$ cat src/rtl/stopwatch_lap_timer.sv
// Stopwatch/lap timer core: BCD mm..m:ss.cc count, up/down, run/pause, lap freeze, preset, terminal detect.
// Latency: count changes on the step edge; disp_bcd and tick/done/overflow follow one clock later.
// Backpressure: none; control inputs are single-cycle pulses acted on in the cycle they arrive.
module stopwatch_lap_timer #(
  parameter int CLK_FREQ_HZ = 50_000_000,
  parameter int TICK_HZ     = 100,
  parameter int MIN_DIGITS  = 1,
  parameter int WRAP        = 0
) (
  input  logic                        clk,
  input  logic                        Reset,
  input  logic                        start_stop,
  input  logic                        lap,
  input  logic                        clear,
  input  logic                        load,
  input  logic                        count_down,
  input  logic [4*(4+MIN_DIGITS)-1:0] preset_bcd,
  output logic [4*(4+MIN_DIGITS)-1:0] disp_bcd,
  output logic                        running,
  output logic                        lap_hold,
  output logic                        tick,
  output logic                        done,
  output logic                        overflow
);
  localparam int ND  = 4 + MIN_DIGITS;
  localparam int W   = 4 * ND;
  localparam int DIV = CLK_FREQ_HZ / TICK_HZ;
  localparam int PW  = $clog2(DIV);
  localparam logic [PW-1:0] PRESC_LAST = PW'(DIV - 1);

  typedef enum logic [1:0] {IDLE, RUNNING, PAUSED, DONE} state_t;

  state_t        state, state_nxt;
  logic [W-1:0]  count, snap, cnt_inc, cnt_dec, cnt_clamp;
  logic [PW-1:0] presc;
  logic          dir, step_q, done_q, ovf_q;
  logic          inc_carry, dec_borrow;
  logic          step, at_max, count_zero, term, start_ok, load_ok, lap_ok;

  // Seconds-tens digit (index 3) runs 0-5; every other digit runs 0-9.
  function automatic logic [3:0] dig_max(input int i);
    return (i == 3) ? 4'd5 : 4'd9;
  endfunction

  // Ripple BCD increment/decrement and per-digit preset clamp.
  always_comb begin
    cnt_inc    = count;
    cnt_dec    = count;
    cnt_clamp  = preset_bcd;
    inc_carry  = 1'b1;
    dec_borrow = 1'b1;
    for (int i = 0; i < ND; i++) begin
      if (inc_carry) begin
        if (count[4*i +: 4] >= dig_max(i)) begin
          cnt_inc[4*i +: 4] = 4'd0;
        end else begin
          cnt_inc[4*i +: 4] = count[4*i +: 4] + 4'd1;
          inc_carry         = 1'b0;
        end
      end
      if (dec_borrow) begin
        if (count[4*i +: 4] == 4'd0) begin
          cnt_dec[4*i +: 4] = dig_max(i);
        end else begin
          cnt_dec[4*i +: 4] = count[4*i +: 4] - 4'd1;
          dec_borrow        = 1'b0;
        end
      end
      if (preset_bcd[4*i +: 4] > dig_max(i)) cnt_clamp[4*i +: 4] = dig_max(i);
    end
  end

  // Step/terminal qualifiers shared by the FSM and the datapath.
  always_comb begin
    at_max     = inc_carry;
    count_zero = (count == '0);
    step       = (state == RUNNING) && (presc == PRESC_LAST);
    term       = dir ? (count_zero || (cnt_dec == '0)) : (at_max && (WRAP == 0));
    start_ok   = !(count_down && count_zero);
    load_ok    = load && (state != RUNNING);
    lap_ok     = lap && !start_stop && ((state == RUNNING) || (state == PAUSED)) && !(step && term);
  end

  // State register.
  always_ff @(posedge clk or posedge Reset) begin
    if (Reset) state <= IDLE;
    else       state <= state_nxt;
  end

  // Next-state logic: clear > load > start_stop; a terminal step beats a same-cycle pause.
  always_comb begin
    state_nxt = state;
    if (clear || load_ok) begin
      state_nxt = IDLE;
    end else begin
      case (state)
        IDLE:    if (start_stop && start_ok) state_nxt = RUNNING;
        RUNNING: begin
          if (step && term)    state_nxt = DONE;
          else if (start_stop) state_nxt = PAUSED;
        end
        PAUSED:  if (start_stop) state_nxt = RUNNING;
        default: state_nxt = state;
      endcase
    end
  end

  // State-decoded outputs.
  always_comb begin
    running = (state == RUNNING);
  end

  // Count, prescaler, direction latch, lap snapshot and the registered display/pulses.
  always_ff @(posedge clk or posedge Reset) begin
    if (Reset) begin
      count    <= '0;
      snap     <= '0;
      presc    <= '0;
      dir      <= 1'b0;
      lap_hold <= 1'b0;
      step_q   <= 1'b0;
      done_q   <= 1'b0;
      ovf_q    <= 1'b0;
      disp_bcd <= '0;
      tick     <= 1'b0;
      done     <= 1'b0;
      overflow <= 1'b0;
    end else begin
      step_q <= 1'b0;
      done_q <= 1'b0;
      ovf_q  <= 1'b0;
      if (clear) begin
        count    <= '0;
        presc    <= '0;
        lap_hold <= 1'b0;
      end else if (load_ok) begin
        count    <= cnt_clamp;
        presc    <= '0;
        lap_hold <= 1'b0;
      end else begin
        if ((state == IDLE) && start_stop && start_ok) dir <= count_down;
        if (state == RUNNING) begin
          if (step) begin
            presc  <= '0;
            // A saturating up step leaves the count unchanged, so it is not a tick.
            step_q <= dir || !term;
            if (term) lap_hold <= 1'b0;
            if (dir) begin
              count  <= term ? '0 : cnt_dec;
              done_q <= term;
            end else if (at_max) begin
              if (WRAP != 0) begin
                count <= '0;
                ovf_q <= 1'b1;
              end else begin
                done_q <= 1'b1;
              end
            end else begin
              count <= cnt_inc;
            end
          end else begin
            presc <= presc + 1'b1;
          end
        end
        if (lap_ok) begin
          if (!lap_hold) begin
            lap_hold <= 1'b1;
            snap     <= count;
          end else begin
            lap_hold <= 1'b0;
          end
        end
      end
      disp_bcd <= lap_hold ? snap : count;
      tick     <= step_q;
      done     <= done_q;
      overflow <= ovf_q;
    end
  end
endmodule

$ cat config.mk
export PLATFORM = asap7
export DESIGN_NAME = stopwatch_lap_timer
export DESIGN_NICKNAME = d
export VERILOG_FILES = /design/src/rtl/stopwatch_lap_timer.sv
export SDC_FILE = /design/constraint.sdc
export NUM_CORES = 1
export LEC_CHECK = 0
export ABC_CLOCK_PERIOD_IN_PS = 390
export BUFFER_PORTS_ARGS = -buffer_cell BUFx4_ASAP7_75t_R
export CAP_MARGIN = 0
export CORE_MARGIN = 1
export CORE_UTILIZATION = 54
export CORNER = TC
export DETAILED_ROUTE_END_ITERATION = 12
export GPL_TIMING_DRIVEN = 0
export HOLD_SLACK_MARGIN = 15.0
export PLACE_DENSITY = 0.81
export SKIP_CTS_REPAIR_TIMING = 1
export SYNTH_ARGS = -nofsm -noshare
export SYNTH_HDL_FRONTEND = slang
export SYNTH_SLANG_ARGS = --single-unit
$ cat constraint.sdc
# times in ps, capacitances in fF
create_clock -name clk -period 390 [get_ports clk]
set_clock_uncertainty 15 [all_clocks]
set_input_delay 19.5 -clock clk [delete_from_list [all_inputs] [get_ports clk]]
set_output_delay 19.5 -clock clk [all_outputs]
set_load 0.5 [all_outputs]
## Word level (Yosys, flattened, before mapping)

Index checks and enable logic that the tools add are counted.

| word-level totals | value |
|---|---|
| register bits after elaboration | 87 |
| input port bits | 27 |
| output and inout bits | 25 |
| logic and storage cells | 166 |

| operators by class | value |
|---|---|
| add/sub/neg operators | 11 |
| $lt $le $gt $ge | 10 |
| eq/ne operators | 8 |
| muxes and demuxes | 75 |
| bitwise gates (word level) | 2 |
| reductions and logical operators | 45 |

Operator list:

| kind | number |
|---|---|
| two-way mux 20 bit | 8 |
| two-way mux 4 bit | 23 |
| two-way mux 19 bit | 4 |
| zero test 20 bit | 2 |
| two-way mux 1 bit | 34 |
| nonzero test 4 bit | 8 |
| adder 4 x 1 -> 4 bit, second input constant | 5 |
| zero test 4 bit | 5 |
| AND reduction 4 bit | 5 |
| subtractor 4 x 1 -> 4 bit, second input constant | 5 |
| adder 19 x 1 -> 19 bit, second input constant | 1 |
| equality test 19 bit, second input constant | 1 |
| greater-or-equal comparator 4 bit, second input constant | 4 |
| > comparator 4 bit, second input constant | 4 |
| AND reduction 3 bit | 4 |
| logical AND 1 bit | 10 |
| two-way mux 2 bit | 5 |
| one-hot mux 2 bit (3 select lines) | 1 |
| nonzero test 3 bit | 2 |
| greater-or-equal comparator 4 x 3 -> 1 bit, second input constant | 1 |
| > comparator 4 x 3 -> 1 bit, second input constant | 1 |
| zero test 1 bit | 4 |
| logical OR 1 bit | 4 |
| inequality test 4 x 2 -> 1 bit, second input constant | 1 |
| 8 further kinds | 9 |

## Longest topological paths before layout

Gate-level depths: netlist (run 1).

| logic depth | value |
|---|---|
| word-level depth | 15 |
| gate-level depth with buffers | 10 |
| mapped depth without buffers | 9 |

## Least setup slack after synthesis (run 1)

OpenSTA, ideal clock, no wires.

| path | value |
|---|---|
| kind | reg-to-reg |
| start point | register count[1] |
| end point | register snap[19] |
| library setup time | 18.8 ps |
| arrival time | 367.0 ps |
| required time | 356.2 ps |
| setup slack | -10.8 ps |
| stages on the path, launching flop included | 11 |
| buffers on the path | 2 |
| clock period less this slack | 400.8 ps |
| path through | DFFASRHQNx1 -> AND4x1 -> BUFx3 -> AND3x1 -> XNOR2x2 -> OR5x1 -> OR3x1 -> NAND2x2 -> BUFx6f -> OR3x1 -> OA21x2 |

| between the ends | value |
|---|---|
| cells in the longest elaborated chain, start to end | 13 |
| elaborated cells between the ends (all ways) | 25 |
| classes of those cells | add/sub (1); order compare (1); mux (15); reduce/logical (8) |

Ends and longest elaborated chain:

| element | line | text |
|---|---|---|
| start: declaration | 34 | `logic [W-1:0] count, snap, cnt_inc, cnt_dec, cnt_clamp;` |
| start signal: assignment | 137 | `count <= cnt_clamp;` |
| start signal: assignment | 149 | `count <= term ? '0 : cnt_dec;` |
| start signal: assignment | 159 | `count <= cnt_inc;` |
| zero test 4 bit | 62 | `if (count[4*i +: 4] == 4'd0) begin` |
| two-way mux 1 bit | 62 |  |
| two-way mux 1 bit (3 in a row) | 61 | `if (dec_borrow) begin` |
| two-way mux 4 bit | 61 |  |
| zero test 20 bit | 78 | `term = dir ? (count_zero \|\| (cnt_dec == '0)) : (at_max && (WRAP == 0));` |
| logical OR 1 bit | 78 |  |
| two-way mux 1 bit (*) | 78 |  |
| logical AND 1 bit (*) | 81 | `lap_ok = lap && !start_stop && ((state == RUNNING) \|\| (state == PAUSED)) && !(step && term);` |
| zero test 1 bit (*) | 81 |  |
| logical AND 1 bit (*) | 81 |  |
| AND reduction 3 bit (no line) (*) | - |  |
| end signal: assignment | 168 | `snap <= count;` |
| end: declaration | 34 |  |

Mark *: on every way between the ends. The rest lies on a longest branch, timed or not.
A chain may end at the register's enable or synchronous reset.

## Worst setup path in the final report (run 1)

| path | value |
|---|---|
| start point | register count[5] |
| end point | register snap[5] |

| between the ends | value |
|---|---|
| cells in the longest elaborated chain, start to end | 13 |
| elaborated cells between the ends (all ways) | 26 |
| classes of those cells | add/sub (1); order compare (1); mux (16); reduce/logical (8) |

Ends and longest elaborated chain:

| element | line |
|---|---|
| zero test 4 bit | 62 |
| two-way mux 1 bit | 62 |
| two-way mux 1 bit (3 in a row) | 61 |
| two-way mux 4 bit | 61 |
| zero test 20 bit | 78 |
| logical OR 1 bit | 78 |
| two-way mux 1 bit | 78 |
| logical AND 1 bit | 81 |
| zero test 1 bit | 81 |
| logical AND 1 bit | 81 |
| AND reduction 3 bit (no line) | - |

Parallel ways exist; a longest one is shown, timed or not.

==> impl_metrics.json, run 1 <==
{
  "status": "complete, but fails checks",
  "violations": "setup timing",
  "multiInputGateArea_sq_um": 43.2,
  "nNetsFinal": 905,
  "yosys.area.top_type": "DFFASRHQNx1",
  "fp.dieW_microns": 14.5,
  "routed-wl-m3_microns": 985,
  "worstMarginPinSlew_ps": 137,
  "worstSetupPathType": "reg2reg",
  "drt_iter0_markers": 245,
  "antenna_left": 0,
  "finalHoldViolCount": 0,
  "start_kind": "flip-flop",
  "endpoint_kind": "flip-flop",
  "grt_start_max_net_pins": 47,
  "path_cells": "BUFx6f > AND4x2 > AND3x4 > XNOR2x2 > OR5x1 > OR3x1 > NAND2x2 > BUFx6f > OR3x1 > OA21x2",
  "pin_count": 52,
  "wl_m2_microns": 646,
  "drv_cap": 0,
  "io_buffers": 49,
  "synthArstFlopShare": 1.00,
  "clockRootBuffer": "BUFx4",
  "min_period_ps": 430,
  "netlist_area_sq_um": 83.8,
  "cts_buffers": 9,
  "powerDensity_nw_per_um2": 11200,
  "cts.htree.levels": 3,
  "required_ps": 425,
  "yosys-top-cells-area": "DFFASRHQNx1 39%, OA21x2 7.6%, NAND2x1 5.8%",
  "worstSkewPairLatency_ps": 68,
  "ys.flop_type": "DFFASRHQNx1",
  "clock-sinks": 87,
  "dieArea_sq_um": 209,
  "design_area_sq_um": 106,
  "seq_area_sq_um": 33.0,
  "rsz0062_at_grt": "true",
  "core_area_sq_um": 151,
  "path_clk_slew_ps": 28,
  "yosysSeqAreaShare": 0.394,
  "synth.distinct_cells": 44,
  "fill_cells": 748,
  "ys_warn_count": 1,
  "overflow": 0,
  "ys_ff_latch": 87,
  "syn_inst": 644,
  "dp_slack_ps": -30.4,
  "cp_slowest_cell": "DFFASRHQNx1",
  "syn2layout_area_growth_pct": 26.1,
  "first_pass_iters": 4,
  "placed_area_sq_um": 95.7,
  "dp_hpwl_microns": 1320,
  "die_h_microns": 14.5,
  "setup_viol": 29,
  "initial_core_util": 0.555,
  "cts_tree": "built",
  "setup_ws_ps": -39.8,
  "syn_area_per_cell_sq_um": 0.130,
  "cp_slowest_stage_delay_ps": 64,
  "routed_wl_microns": 1900,
  "clockBufferDepth": 2,
  "peakVddDrop_v": 0.00315,
  "grt_pass1_vias": 5883,
  "synth.top_cell.area_share": 0.394,
  "slew_violations": 0,
  "vias": 6988,
  "grt.total_usage": 0.102,
  "drive_gt1_frac": 0.395,
  "viasPerCell": 7.18,
  "cp_max_fo": 8,
  "wl_per_cell_microns": 1.95,
  "hp-class": "in2reg",
  "p_leak_nw": 85.0,
  "rows": 45,
  "finalCritPeriodShare": 1.10,
  "drcViolationCount": 0,
  "place_congestion": 0.630,
  "arrival_ps": 464,
  "max_freq_mhz": 2330,
  "antennaDiodeCount": 0,
  "wl_m4_microns": 201,
  "grt_first_pass_wirelength_microns": 2780,
  "maxSlewHeadroom": 0.573
}
[kinds of logic (layout without fill, tap and decap cells)]
kind of cell	Yosys count	in the layout	synth area share
and+or+nand+nor	242	242	0.265
DFF	87	87	0.394
xor gates and xnor gates	20	20	0.0385
other	2	88	0.00104
AOI/OAI and AO/OA	158	158	0.205
buffers and inverters	135	288	0.0966
[state kept, by name, summed over array words and instances (netlist names)]
name and flops:
lap_hold 1, snap 20, state 2, disp_bcd 20
done_q 1, done 1, presc 19, step_q 1
count 20, tick 1, dir 1
[critical path, delay by kind of cell (launching register included)]
kind | cells | cell delay [ps]
compound gates | 1 | 21
xor+xnor | 1 | 34
simple gates | 6 | 218
buf+inv | 2 | 52
flops | 1 | 64
[power breakdown]
group	switching, W	internal (W)
Combinational	0.000326	0.000360
Sequential	0.0000300	0.000302
Clock	0.0000926	0.0000763
Total	0.000448	0.000738
[final timing paths]
path	startpoint	to	slack [ps]	cells after the start
setup / recovery	count[5]	snap[5]	-40	10
max in group asynchronous	Reset	count[14]	239	7
setup reg to reg	count[5]	snap[5]	-40	10
hold reg to reg	done_q	done	32	1
min in group asynchronous	Reset	presc[14]	19	6
hold / removal	preset_bcd[0]	count[0]	16	5
[cell usage after synthesis, types with 2 or more instances]
library cell,count
AND4x1,16
XOR2x2,9
OR4x1,11
AO22x2,2
INVx1,91
NAND2x1,56
OA211x2,11
OAI21x1,12
OA22x2,3
BUFx2,23
AND5x1,6
OR3x1,52
OAI22x1,4
AND3x1,40
AO21x1,34
AO22x1,3
AO32x1,15
AND2x2,28
XNOR2x2,10
NOR2x1,13
BUFx5,2
BUFx3,7
DFFASRHQNx1,87
AO221x1,8
OR2x2,9
OR5x1,5
OA21x2,62
BUFx6f,9
[stage by stage]
step / power, W / std cells / TNS, ps / util / hold WS (ps)
3_3_place_gp: 0.000937 / 869 / -709 / 0.631 / 31.9
6_report: 0.00119 / 973 / -866 / 0.700 / 16.3
5_1_grt: 0.00122 / 973 / -1017 / 0.700 / 14.3
4_1_cts: 0.00111 / 886 / -953 / 0.647 / -41.4
3_5_place_dp: 0.000947 / 870 / -744 / 0.634 / 32.5
2_1_floorplan: 0.000843 / 730 / -77.7 / - / 14.9
[cells in the final DEF, fill, tap and decap left out, types with 6 or more instances in the layout]
master and count:
INVx1 88, DFFASRHQNx1 87, TIEHIx1 87, BUFx2 75, OA21x2 62, BUFx4 59
NAND2x1 53, OR3x1 52, AND3x1 38, AO21x1 34, BUFx3 32, AND2x2 28
BUFx6f 20, AND4x1 15, AO32x1 15, OAI21x1 12, NOR2x1 12, OA211x2 11
OR4x1 10, XNOR2x2 10, OR2x2 9, XOR2x2 9, AO221x1 8, AND5x1 6
[metal layers]
layer / part of all wire / global-route usage / vias to the layer above
M1: - / - / 2591
M2: 0.34 / 0.228 / 3805
M3: 0.52 / 0.209 / 521
M4: 0.11 / 0.0255 / 71
M5: 0.033 / 0.0338 / 0
M6: 0 / 0 / 0
M7: 0 / 0 / -
[layout make-up]
| class | instances | share of cell area |
|---|---|---|
| plain buffers | 43 | 0.0418 |
| tie cells | 88 | 0.0364 |
| clock inverters | 3 | 0.00276 |
| repair buffers | 137 | 0.119 |
| flip-flops and latches | 87 | 0.312 |
| clock buffers | 13 | 0.0146 |
| well taps | 90 | 0.0249 |
| multi-input cells | 420 | 0.409 |
| inverters | 92 | 0.0388 |
Note: power is estimated with default switching activity, not from simulation.
==> run 2: changes to the inputs <==
- CELL_PAD_IN_SITES_DETAIL_PLACEMENT: not set -> 1
- CELL_PAD_IN_SITES_GLOBAL_PLACEMENT: not set -> 2
- CORE_UTILIZATION: 54 -> 36
- CTS_CLUSTER_DIAMETER: not set -> 10
==> impl_metrics.json, run 2 (synthesized netlist as in run 1, its figures left out) <==
{
  "clockRootBuffer": "BUFx4",
  "placedCellCount": 893,
  "path_cells": "BUFx6f > AND4x2 > BUFx3 > AND4x1 > OAI22x1 > OR5x1 > OR3x1 > NAND2x2 > BUFx6f > OR3x1 > OA21x2",
  "switching_share": 0.379,
  "start_kind": "flip-flop",
  "first_pass_iters": 4,
  "rows": 56,
  "drt_iter0_markers": 100,
  "final_common_cell": "INVx1",
  "clock-sinks": 87,
  "comb_power_share": 0.595,
  "grt_pass1_vias": 6198,
  "grt.total_usage": 0.0828,
  "drive_gt1_frac": 0.411,
  "maxSlewHeadroom": 0.750,
  "initial_core_util": 0.364,
  "worstReg2RegStart": "count[6]",
  "cts_buffers": 9,
  "internal_power_w": 0.000758,
  "place_congestion": 0.545,
  "clock_power_share": 0.132,
  "timing.hold.ws_ps": 18.7,
  "pin_count": 52,
  "max_freq_mhz": 2320,
  "cts_tree": "built",
  "cts.htree.levels": 3,
  "cp_slowest_cell": "DFFASRHQNx1",
  "hold_path.startpoint": "start_stop",
  "grt_start_max_net_pins": 45,
  "viasPerCell": 6.76,
  "overflow": 0,
  "fp.dieW_microns": 17.3,
  "design_area_sq_um": 109,
  "wl_per_cell_microns": 2.11,
  "fin_cells": 1021,
  "holdPathEnd": "state[0]",
  "cp_max_fo": 8,
  "io_buffers": 49,
  "ff2ff_path_depth": 11,
  "arrival_ps": 464,
  "drv_cap": 0,
  "dieArea_sq_um": 298,
  "peakVddDrop_v": 0.00316,
  "endpoint_kind": "flip-flop",
  "powerDensity_nw_per_um2": 11200,
  "grt_first_pass_wirelength_microns": 3200,
  "top_regs": "count (20), disp_bcd (20), snap (20)",
  "rsz0062_at_grt": "true",
  "routed_wl_microns": 2160,
  "holdPathStages": 6,
  "min_period_ps": 430,
  "core_area_sq_um": 230,
  "layout_common_cells": "89 x INVx1, 87 x DFFASRHQNx1, 87 x TIEHIx1",
  "tns_ps": -927,
  "violations": "setup timing",
  "vias": 6906,
  "required_ps": 424,
  "finalCritPeriodShare": 1.10,
  "syn2layout_area_growth_pct": 29.9,
  "fill_cells": 1583,
  "setup_ws_ps": -40.4,
  "cp_slowest_stage_delay_ps": 62,
  "dp_slack_ps": -36.2,
  "worstMarginPinSlew_ps": 79.9,
  "worstSetupPathType": "reg2reg",
  "slew_violations": 0,
  "hp-class": "in2reg",
  "p_leak_nw": 89.4,
  "antenna_left": 0,
  "dp_hpwl_microns": 1530,
  "antennaDiodeCount": 0,
  "finalHoldViolCount": 0,
  "nNetsFinal": 931,
  "setup_viol": 29,
  "ff2ff_setup_slack_ps": -40,
  "pwr-share-seq": 0.272,
  "path_clk_slew_ps": 28,
  "clockBufferDepth": 2,
  "worstReg2RegEnd": "snap[19]",
  "switching_power_w": 0.000464,
  "worstSkewPairLatency_ps": 68,
  "placed_area_sq_um": 96.8,
  "status": "complete, but fails checks",
  "die_h_microns": 17.3,
  "drcViolationCount": 0
}
## run 2: worst max path at each step
stage,from,end,slack (ps)
floorplan,count[1],snap[19],-4
global placement,count[1],snap[0],-35
detailed placement,count[1],snap[2],-36
CTS,count[1],snap[2],-43
global route,count[1],snap[7],-49
finish,count[6],snap[19],-40
## run 2: cell type report
cell class / count / area (sq um) / area share
sequential: 87 / 33.0 / 0.303
buffer: 43 / 4.56 / 0.0419
tap: 112 / 3.27 / 0.0300
timing repair buffer: 163 / 15.2 / 0.140
multi-input combinational: 420 / 43.2 / 0.397
inverter: 92 / 4.08 / 0.0375
clock buffer: 12 / 1.34 / 0.0123
clock inverter: 4 / 0.350 / 0.00321
tie: 88 / 3.85 / 0.0354
## run 2: critical path, delay by kind of cell, from the launching register on
family | cells | cell delay, ps
buffers and inverters | 3 | 74
DFF | 1 | 62
and+or+nand+nor | 6 | 217
AOI/OAI and AO/OA | 2 | 40
## run 2: per-stage QoR
step            util  total power [W]
6_report       0.473          0.00122
5_1_grt        0.473          0.00127
4_1_cts        0.428          0.00112
3_5_place_dp   0.421         0.000959
3_3_place_gp   0.417         0.000949
2_1_floorplan      -         0.000843
## run 2: power groups by stage
| stage | logic [W] | registers (W) | clock network [W] |
|---|---|---|---|
| after floorplan | 0.000508 | 0.000335 | 0 |
| after global placement | 0.000610 | 0.000339 | 0 |
| after detailed placement | 0.000619 | 0.000340 | 0 |
| after CTS | 0.000621 | 0.000333 | 0.000165 |
| after global routing | 0.000757 | 0.000336 | 0.000172 |
| final | 0.000727 | 0.000333 | 0.000162 |
## run 2: routing by layer
metal / track usage / routed length (microns) / vias up
M1: - / - / 2643
M2: 0.190 / 842 / 3933
M3: 0.176 / 1140 / 284
M4: 0.0171 / 137 / 46
M5: 0.0180 / 38 / 0
M6: 0 / 0 / 0
M7: 0 / 0 / -
